File: src/rtl/corefifo_ptr_pkg.sv
// Shared pointer helpers for the COREFIFO write/read pointer generators.
// Functions work on 32-bit zero-extended vectors; callers slice to their pointer width.
package corefifo_ptr_pkg;

  localparam int ADDRWIDTH_DEF = 3;
  localparam int PTRW          = ADDRWIDTH_DEF + 1;

  function automatic logic [31:0] bin2gray(input logic [31:0] x);
    return x ^ (x >> 1);
  endfunction

  function automatic logic [31:0] gray2bin(input logic [31:0] x);
    logic [31:0] b;
    b[31] = x[31];
    for (int i = 30; i >= 0; i--) begin
      b[i] = b[i+1] ^ x[i];
    end
    return b;
  endfunction

  // Full when the write pointer is one lap ahead: top two Gray bits inverted, rest equal.
  function automatic logic full_match(input logic [31:0] gray_w,
                                      input logic [31:0] gray_r,
                                      input int          w);
    logic [31:0] lap_mask;
    lap_mask = 32'd3 << (w - 2);
    return gray_w == (gray_r ^ lap_mask);
  endfunction

endpackage

File: src/rtl/corefifo_gray_counter.sv
// Binary + Gray pointer counter with increment enable and synchronous reset.
// Gray output is registered; bin_nxt/gray_nxt expose the next-state values.
module corefifo_gray_counter
  import corefifo_ptr_pkg::*;
#(
  parameter int W = PTRW
) (
  input  logic         clk,
  input  logic         srst,
  input  logic         inc,
  output logic [W-1:0] bin,
  output logic [W-1:0] bin_nxt,
  output logic [W-1:0] gray_nxt,
  output logic [W-1:0] gray
);

  logic [31:0] g32;
  logic        unused_g32_hi;

  assign bin_nxt       = bin + {{(W-1){1'b0}}, inc};
  assign g32           = bin2gray(32'(bin_nxt));
  assign gray_nxt      = g32[W-1:0];
  assign unused_g32_hi = ^g32[31:W];

  always_ff @(posedge clk) begin
    if (srst) begin
      bin  <= '0;
      gray <= '0;
    end else begin
      bin  <= bin_nxt;
      gray <= gray_nxt;
    end
  end

endmodule

File: src/rtl/corefifo_wr_ptr_gen.sv
// Write-domain pointer generator: RAM write strobe/address, registered Gray pointer and full/afull/overflow flags, 1 clk latency.
// Optional occupancy register wrcnt is built only when COREFIFO_WRCNT_EN is defined; otherwise wrcnt reads 0.
module corefifo_wr_ptr_gen
  import corefifo_ptr_pkg::*;
#(
  parameter int ADDRWIDTH    = 3,
  parameter int AFULL_THRESH = 6
) (
  input  logic                 clk,
  input  logic                 srst,
  input  logic                 we,
  input  logic [ADDRWIDTH:0]   rd_ptr_gray_sync,
  output logic [ADDRWIDTH:0]   wr_ptr_gray,
  output logic [ADDRWIDTH-1:0] waddr,
  output logic                 ram_we,
  output logic                 full,
  output logic                 afull,
  output logic                 overflow,
  output logic [ADDRWIDTH:0]   wrcnt
);

  localparam int          PW  = ADDRWIDTH + 1;
  localparam logic [PW-1:0] AFT = PW'(AFULL_THRESH);

  logic [PW-1:0] wbin;
  logic [PW-1:0] wbin_nxt;
  logic [PW-1:0] wgray_nxt;
  logic [31:0]   rq_bin32;
  logic [PW-1:0] rq_bin;
  logic [PW-1:0] occ_nxt;
  logic          full_nxt;
  logic          afull_nxt;
  logic          unused_bits;

  // Reset dominates: no RAM write is issued while srst is high.
  assign ram_we = we & ~full & ~srst;
  assign waddr  = wbin[ADDRWIDTH-1:0];

  corefifo_gray_counter #(
    .W (PW)
  ) u_wr_cnt (
    .clk      (clk),
    .srst     (srst),
    .inc      (ram_we),
    .bin      (wbin),
    .bin_nxt  (wbin_nxt),
    .gray_nxt (wgray_nxt),
    .gray     (wr_ptr_gray)
  );

  assign rq_bin32    = gray2bin(32'(rd_ptr_gray_sync));
  assign rq_bin      = rq_bin32[PW-1:0];
  assign occ_nxt     = wbin_nxt - rq_bin;
  assign full_nxt    = full_match(32'(wgray_nxt), 32'(rd_ptr_gray_sync), PW);
  assign afull_nxt   = (occ_nxt >= AFT);
  assign unused_bits = ^{wbin[ADDRWIDTH], rq_bin32[31:PW]};

  always_ff @(posedge clk) begin
    if (srst) begin
      full     <= 1'b0;
      afull    <= 1'b0;
      overflow <= 1'b0;
    end else begin
      full     <= full_nxt;
      afull    <= afull_nxt;
      overflow <= we & full;
    end
  end

`ifdef COREFIFO_WRCNT_EN
  always_ff @(posedge clk) begin
    if (srst) begin
      wrcnt <= '0;
    end else begin
      wrcnt <= occ_nxt;
    end
  end
`else
  assign wrcnt = '0;
`endif

endmodule

File: config.mk
export PLATFORM = asap7
export DESIGN_NAME = corefifo_wr_ptr_gen
export DESIGN_NICKNAME = d
export VERILOG_FILES = /design/src/rtl/corefifo_ptr_pkg.sv /design/src/rtl/corefifo_gray_counter.sv /design/src/rtl/corefifo_wr_ptr_gen.sv
export SDC_FILE = /design/constraint.sdc
export NUM_CORES = 1
export LEC_CHECK = 0
export BUFFER_PORTS_ARGS = -buffer_cell BUFx2_ASAP7_75t_R
export CORE_MARGIN = 2
export CORE_UTILIZATION = 56
export CORNER = WC
export CTS_BUF_LIST = BUFx8_ASAP7_75t_R BUFx16f_ASAP7_75t_R
export DETAILED_ROUTE_END_ITERATION = 6
export PLACE_DENSITY = 0.84
export SKIP_LAST_GASP = 1
export SLEW_MARGIN = 10
export SYNTH_ARGS = -nofsm -noshare
export SYNTH_HDL_FRONTEND = slang
export SYNTH_SLANG_ARGS = --single-unit
File: constraint.sdc
# times in ps, capacitances in fF
create_clock -name clk -period 1570 [get_ports clk]
set_clock_uncertainty 15 [all_clocks]
set_input_delay 157 -clock clk [delete_from_list [all_inputs] [get_ports clk]]
set_output_delay 157 -clock clk [all_outputs]
set_load 2 [all_outputs]
==> metrics.txt, run 1 <==
worst hold path depth=2; Cell Area, Synth=11.10 um2; Placement Cell Area=12.68 um2; synth warn=1; Final #Nets=117; R2R setup slack=1035 ps; static leakage power=160.2 nW; synthesized instance count=91; post-CTS resize count=0; DRC=0; Final Util=74.57%; number of core rows=15; Slew Limit Fails=0; hold wc startpoint=full$_SDFF_PP0_; I/O Buffers=17; Final WS setup=approximately 980 ps; most common flop cell mapped by yosys=DFFHQNx1; Final Critical Period=591.4 ps; Die H=8.451 um; P&R area growth vs syn=19.06%; Yosys cell types=28; clock sinks=10; drt wl/cell=1.566 um; Pwr Density=1430 nW/um2; CTS Buf Count=3; DR iter-0 viols=23; Post-CTS Setup Inserts=0; WS Path Type=input port to register; GRT Overall Usage=3.926%; fraction of registers with async set/reset=0%; I/O Pins=22; outcome=finished, final reports clean; GRT overflow=0; Arr. time, crit path=between 600 and 700 ps; sequential share of the synthesized area=26.28%; clock buffer depth=2; Diodes inserted=0; CTS root buffer=BUFx8; Routed Wire Length=213 um; final hold vios=0; syn avg cell area=0.1219 um2; htree depth=1; synthesized flop and latch total=10; core box area=between 15 and 20 um2; CP Capture Type=register; DP Wirelength=between 150 and 200 um; DR vias=800; die area=71.42 um2; commonest non-fill, non-tap cells in the layout=17 x BUFx2, 13 x INVx1, 10 x DFFHQNx1, 9 x AND3x1; R2R depth=10; Slew headroom=65.97%; setup TNS=0 ps; post-route antenna net violation count=0; crit path max fanout=9; RSZ-0062 raised after global routing=no; vias in the first global route=762; min-delay worst type=register to register; gpl congestion=0.5016; Crit Reg-Reg Startpoint=u_wr_cnt.bin[0]$_SDFF_PP0_; Final Power=18.89 uW; DRT Pass-1 Iters=2; max_cap viols=0; Fmax=around 1700 MHz; Initial Util=62.63%; worst-skew pair later-pin latency=59 ps; share of layout cells above drive strength 1=45.28%; FF-to-FF End=afull$_SDFF_PP0_; global-route wire length before repair=~350 um; fin crit share=about 38%; DP Worst Slack=slightly above 900 ps; TritonCTS clock tree=done; Peak VDD IR=0.5556 mV; Hold-fix buffers, CTS=0; Worst EP required=1592 ps; Startpoint Class=input port; worst min-delay path endpoint=overflow$_SDFF_PP0_; Tightest Pin Transition=between 100 and 150 ps; commonest non-fill, non-tap cell in the layout=BUFx2; pin count of the biggest net entering global routing=10; post-route cell area=13.21 um2; routed vias/inst=5.882; endpoints failing setup=0; Die Width=8.451 um; clock-pin slew of the registers on the worst-case setup and hold paths=16 ps
==> how the worst max path moves through the flow <==
| stage | start | to | slack [ps] |
|---|---|---|---|
| 6_report | srst | afull$_SDFF_PP0_ | 979 |
| 5_1_grt | srst | afull$_SDFF_PP0_ | 962 |
| 4_1_cts | srst | afull$_SDFF_PP0_ | 979 |
| 3_5_place_dp | srst | afull$_SDFF_PP0_ | 912 |
| 3_3_place_gp | srst | afull$_SDFF_PP0_ | 920 |
| 2_1_floorplan | srst | afull$_SDFF_PP0_ | 945 |
==> cell type report <==
cell class                 count  area (um2)
timing repair buffer          17       1.239
inverter                      16      0.7582
sequential                    10       2.916
tap                           30      0.8748
tie                            4      0.1750
fill                         105       4.505
clock buffer                   3      0.5249
multi-input combinational     56       6.721
==> per-layer routing <==
metal | wire (um) | track usage [%]
M3 | 103 | 7.973
M4 | 23 | 1.654
M6 | 0 | 0
M7 | 0 | 0
M2 | 70 | 7.161
M5 | 16 | 2.392
==> where the power goes <==
group | internal (mW) | switching, mW | total [mW]
Combinational | 0.00259 | 0.00252 | 0.00523
Clock | 0.00505 | 0.00195 | 0.00701
Sequential | 0.00646 | 0.000164 | 0.00665
Total | 0.0141 | 0.00463 | 0.0189
==> cells in the mapped netlist, types with 3 or more instances <==
cell / number / share of area, %
AND2x2: 4 / 3.2
OR2x2: 3 / 2.4
XNOR2x1: 3 / 4.7
BUFx2: 5 / 3.3
DFFHQNx1: 10 / 26
AND3x1: 9 / 7.1
XNOR2x2: 6 / 8.7
INVx1: 13 / 5.1
XOR2x2: 3 / 4.3
NOR2x1: 6 / 4.7
OA21x2: 3 / 2.8
==> cell families after synthesis <==
| family | share of synthesized area (%) |
|---|---|
| simple gates | 25.62 |
| compound gates | 13.53 |
| other cells | 0.3942 |
| buf+inv | 12.75 |
| fa+ha+maj | 3.679 |
| flops | 26.28 |
| xor+xnor | 17.74 |
==> state kept, by name, indices dropped and copies added, names as in the netlist <==
| name | cells |
|---|---|
| overflow | 1 |
| full | 1 |
| u_wr_cnt.gray | 4 |
| afull | 1 |
| u_wr_cnt.bin | 3 |
==> stage by stage <==
step / std cells / hold WS [ps]
finish: 136 / 88.80
global route: 136 / 91.77
CTS: 136 / 89.54
detailed placement: 133 / 88.59
global placement: 133 / 87.65
floorplan: 94 / 91.75
==> critical path, cell delays in order <==
cell and delay (ps):
BUFx2 47, INVx3 27, AND4x2 73, NOR2x1 33, AO21x1 54, FAx1 38, INVx1 27, FAx1 37
XNOR2x2 65, XNOR2x1 32, AOI21x1 18
Power figures use the tool's default switching activity.
==> run 2, diff against run 1 <==
--- a/config.mk
+++ b/config.mk
@@ -6,12 +6,13 @@
 export NUM_CORES = 1
 export LEC_CHECK = 0
 export BUFFER_PORTS_ARGS = -buffer_cell BUFx2_ASAP7_75t_R
+export CORE_ASPECT_RATIO = 1.4
 export CORE_MARGIN = 2
-export CORE_UTILIZATION = 56
+export CORE_UTILIZATION = 47
 export CORNER = WC
 export CTS_BUF_LIST = BUFx8_ASAP7_75t_R BUFx16f_ASAP7_75t_R
 export DETAILED_ROUTE_END_ITERATION = 6
-export PLACE_DENSITY = 0.84
+export PLACE_DENSITY = 0.76
 export SKIP_LAST_GASP = 1
 export SLEW_MARGIN = 10
 export SYNTH_ARGS = -nofsm -noshare
==> constraint.sdc (replaced) <==
# times in ps, capacitances in fF
create_clock -name clk -period 480 [get_ports clk]
set_clock_uncertainty 15 [all_clocks]
set_input_delay 48 -clock clk [delete_from_list [all_inputs] [get_ports clk]]
set_output_delay 48 -clock clk [all_outputs]
set_load 2 [all_outputs]
==> run 2 against run 1 <==
Compared with the run above: the run now ends with setup timing unresolved; final cell count grew 26%; critical path depth is 1 lower; global-route usage about the same; worst setup slack got worse by 980 ps; sequential share of layout area shrank 3.2 points; non-clock buffer count is 24 higher; first-iteration DRC count is 96% lower; cell area grew 17%; total power rose to 3.8 times the previous value; critical endpoint unchanged; largest power group unchanged.
==> metrics.txt, run 2 (synthesized netlist as in run 1, its figures left out) <==
Startpoint Class=register; Tightest Pin Transition=105.6 ps; crit-path most repeated cell=FAx1; Die H=9.748 um; DP Wirelength=204.5 um; Critical Path Max Stage Delay=90 ps; Finished Layout Cells=171; Worst EP required=between 500 and 600 ps; endpoints failing setup=1; post-placement cell count=162; gpl congestion=0.5186; Slew headroom=around 67%; GR peak layer=M3; Peak VDD IR=1.883 mV; commonest non-fill, non-tap cells in the layout=40 x BUFx2, 12 x INVx1, 10 x DFFHQNx1, 9 x AND3x1; highest-delay cell along the critical path=DFFHQNx1; crit path max fanout=3; Diodes inserted=0; Final Hold Slack=5.664 ps; CTS Buf Count=3; WS Path Type=register to register; max_cap viols=0; Placement Cell Area=approximately 14 um2; Die Width=8.106 um; GRT overflow=0; P&R area growth vs syn=39.43%; crit path cell chain=INVx2, AND4x2, NOR2x1, AO21x2, FAx1, INVx1, FAx1, XNOR2x2, XNOR2x1, AOI21x1; Final Util=about 70%; htree depth=1; static leakage power=slightly below 200 nW; clock buffer depth=2; WP buf/inv=2; I/O Pins=22; Top Registers=u_wr_cnt.gray x4, u_wr_cnt.bin x3; clock-pin slew of the registers on the worst-case setup and hold paths=around 16 ps; RSZ-0062 raised after global routing=yes; outcome=complete, but fails checks; GRT Overall Usage=3.920%; largest register by flop count=u_wr_cnt.gray; WL M3=between 100 and 150 um; GR M3 Demand/Resource=8.837%; violated checks=setup timing; DRT Pass-1 Iters=2; Routed Wire Length=238 um; Crit. Startpoint=u_wr_cnt.bin[0]$_SDFF_PP0_; number of core rows=20; post-route cell area=15.47 um2; Routed M2 length=around 77 um; Crit Reg-Reg Startpoint=u_wr_cnt.bin[0]$_SDFF_PP0_; CTS root buffer=BUFx8; Initial Util=50.73%; global-route wire length before repair=402 um; Pwr Density=4600 nW/um2; Arr. time, crit path=509 ps; Final Critical Period=483.2 ps; TritonCTS clock tree=done; post-route antenna net violation count=0; die area=79.02 um2; vias in the first global route=891; routed vias/inst=5.023; Final WS setup=-3.244 ps; Fmax=2069 MHz; min-delay worst type=input port to register; Largest register FFs=4; M2 global-route usage=6.581%; Fill cells=~120; final hold vios=0; Worst path top cell family by delay=XOR/XNOR gates; CP Capture Type=register; clock sinks=10; fin crit share=100.7%; share of layout cells above drive strength 1=between 50% and 60%; worst-skew pair later-pin latency=around 60 ps; M4 Usage GRT=1.641%; Final #Nets=roughly 140; DRC=0; DR iter-0 viols=1; WL M4=17 um; core box area=21.87 um2; hold wc startpoint=we; DP Worst Slack=-34.59 ps; drt wl/cell=1.392 um; Slew Limit Fails=0; I/O Buffers=17; commonest non-fill, non-tap cell in the layout=BUFx2; DR vias=about 860; pin count of the biggest net entering global routing=8
## run 2: through the flow
stage	total power, mW	TNS (ps)
floorplan	0.03662	-53.29
global placement	0.04122	-27.58
detailed placement	0.04154	-34.59
CTS	0.07093	-10.30
global route	0.07298	-15.92
finish	0.07115	-3.244
## run 2: worst paths after layout
| check | slack, ps | endpoint | cells past startpoint |
|---|---|---|---|
| worst min-delay path | 6 | overflow$_SDFF_PP0_ | 2 |
| worst max-delay path | -3 | afull$_SDFF_PP0_ | 10 |
| worst min register to register | 92 | overflow$_SDFF_PP0_ | 2 |
| worst max register to register | -3 | afull$_SDFF_PP0_ | 10 |
## run 2: area by class of cell
| cell class | instances | area, um2 | share of cell area (%) |
|---|---|---|---|
| timing repair buffer | 41 | 3.003 | 19.42 |
| clock buffer | 4 | 0.6998 | 4.524 |
| tap | 40 | 1.166 | 7.540 |
| multi-input combinational | 56 | 6.736 | 43.54 |
| inverter | 16 | 0.7727 | 4.995 |
| tie | 4 | 0.1750 | 1.131 |
| sequential | 10 | 2.916 | 18.85 |
## run 2: report_power, final
| group | leakage (nW) | internal (mW) | switching, mW |
|---|---|---|---|
| clock | 13.2 | 0.0220 | 0.00748 |
| combinational | 156 | 0.0108 | 0.00909 |
| sequential | 26.3 | 0.0211 | 0.000489 |
## run 2: routing by layer
| layer | part of all wire [%] | up-vias |
|---|---|---|
| M7 | 0 | - |
| M6 | 0 | 0 |
| M5 | 5.0 | 0 |
| M4 | 7.1 | 16 |
| M3 | 55 | 41 |
| M2 | 32 | 449 |
| M1 | - | 353 |
## run 2: what timing repair did
| item | in CTS | in global routing |
|---|---|---|
| setup buffers | 3 | 2 |
| setup endpoints to repair | 1 | 1 |
| hold buffers | 0 | 0 |
| gates resized for setup | 1 | 0 |
| gates cloned | 0 | 0 |
| pin swaps | 3 | 2 |
==> run 3, diff against run 2 <==
--- a/config.mk
+++ b/config.mk
@@ -12,7 +12,7 @@
 export CORNER = WC
 export CTS_BUF_LIST = BUFx8_ASAP7_75t_R BUFx16f_ASAP7_75t_R
 export DETAILED_ROUTE_END_ITERATION = 6
-export PLACE_DENSITY = 0.76
+export PLACE_DENSITY_LB_ADDON = 0.12
 export SKIP_LAST_GASP = 1
 export SLEW_MARGIN = 10
 export SYNTH_ARGS = -nofsm -noshare
==> run 3 against run 2 <==
Compared with the run above: non-clock buffer count down 2; worst setup slack worse by 6.6 ps; critical path type unchanged; core utilization down 1.5 points; fmax down 1.4%; the flow still finishes with violations (setup timing); cell area down 2.2%.
==> metrics.txt, run 3 (synthesized netlist as in run 1, its figures left out) <==
outcome=complete, but fails checks; violated checks=setup timing; DRT Pass-1 Iters=2; post-CTS resize count=0; commonest non-fill, non-tap cell in the layout=BUFx2; Final Hold Slack=4.829 ps; DR vias=834; Final Critical Period=489.9 ps; DP Wirelength=201.9 um; WS Path Type=register to register; number of core rows=20; clock buffer depth=2; CP Capture Type=register; Arr. time, crit path=between 500 and 600 ps; vias in the first global route=860; Pwr Density=4263 nW/um2; Worst path top cell family by delay=XOR/XNOR gates; final hold vios=0; Slew headroom=between 60 and 70%; max_cap viols=0; Tightest Pin Transition=roughly 99 ps; Peak VDD IR=about 2.1 mV; largest register by flop count=u_wr_cnt.gray; RSZ-0062 raised after global routing=yes; Final Power=64.51 uW; crit path max fanout=3; Final WS setup=-9.889 ps; CTS root buffer=BUFx8; Fmax=roughly 2000 MHz; Final #Nets=139; post-placement cell count=164; crit-path most repeated cell=FAx1; Slew Limit Fails=0; P&R area growth vs syn=36.40%; Worst EP required=just over 500 ps; clock sinks=10; highest-delay cell along the critical path=DFFHQNx1; WP buf/inv=2; global-route wire length before repair=387 um; GRT overflow=0; DR iter-0 viols=4; Initial Util=50.73%; post-route antenna net violation count=0; Finished Layout Cells=168; TritonCTS clock tree=done; min-delay worst type=input port to register; commonest non-fill, non-tap cells in the layout=38 x BUFx2, 12 x INVx1, 10 x DFFHQNx1, 9 x AND3x1; worst-skew pair later-pin latency=59 ps; Startpoint Class=register; htree depth=1; fin crit share=102.1%; DRC=0; gpl congestion=~0.52; Die Width=between 8 and 9 um; DP Worst Slack=-31.88 ps; setup TNS=-9.889 ps; Diodes inserted=0; Top Registers=u_wr_cnt.gray x4, u_wr_cnt.bin x3; pin count of the biggest net entering global routing=8; drt wl/cell=1.375 um; Fill cells=128; routed vias/inst=4.964; GRT Overall Usage=~3.8%; share of layout cells above drive strength 1=a little under three fifths; core box area=21.87 um2; clock-pin slew of the registers on the worst-case setup and hold paths=16 ps; Routed Wire Length=231 um; static leakage power=187.4 nW; CTS Buf Count=3; die area=approximately 80 um2; Die H=9.748 um; Critical Path Max Stage Delay=92 ps; crit path cell chain=INVx2, AND4x2, NOR2x1, AO21x1, FAx1, INVx1, FAx1, XNOR2x2, XNOR2x1, AOI21x1; I/O Pins=22; I/O Buffers=17; endpoints failing setup=1; Largest register FFs=4
run 3: final cells by class:
class	count	area (um2)	share of cell area [%]
multi-input cells	56	6.721	44.41
tie cells	4	0.1750	1.156
repair buffers	39	2.858	18.88
inverters	16	0.7727	5.106
clock buffers	3	0.5249	3.468
well taps	40	1.166	7.707
flip-flops and latches	10	2.916	19.27
run 3: timing repair:
action                     4_1_cts  5_1_grt
hold buffers                     0        0
setup buffers                    0        1
setup endpoints to repair        1        1
pin swaps                        0        0
run 3: worst paths after layout:
check,start,endpoint,slack (ps),cells past startpoint
max,u_wr_cnt.bin[0]$_SDFF_PP0_,afull$_SDFF_PP0_,-10,10
min,we,overflow$_SDFF_PP0_,5,2
max reg2reg,u_wr_cnt.bin[0]$_SDFF_PP0_,afull$_SDFF_PP0_,-10,10
min reg2reg,full$_SDFF_PP0_,overflow$_SDFF_PP0_,90,2
run 3: power breakdown:
| group | internal [mW] | leakage (nW) | total [mW] | switching [mW] |
|---|---|---|---|---|
| Sequential | 0.0211 | 26.3 | 0.0216 | 0.000485 |
| Clock | 0.0165 | 9.90 | 0.0230 | 0.00647 |
| Combinational | 0.0107 | 151 | 0.0199 | 0.00904 |
| Total | 0.0483 | 187 | 0.0645 | 0.0160 |
run 3: metal layers:
metal | up-vias | global-route usage (%) | routed length [um]
M1 | 347 | - | -
M2 | 434 | 6.356 | 78
M5 | 0 | 1.570 | 9
M7 | - | 0 | 0
M3 | 38 | 8.497 | 125
M6 | 0 | 0 | 0
M4 | 15 | 1.795 | 18
run 3: per-stage QoR:
stage	area [um2]	util, %
6_report	15.13	69.20
5_1_grt	15.13	69.20
4_1_cts	15.06	68.87
3_5_place_dp	14.54	66.47
3_3_place_gp	14.54	66.47
2_1_floorplan	11.24	-
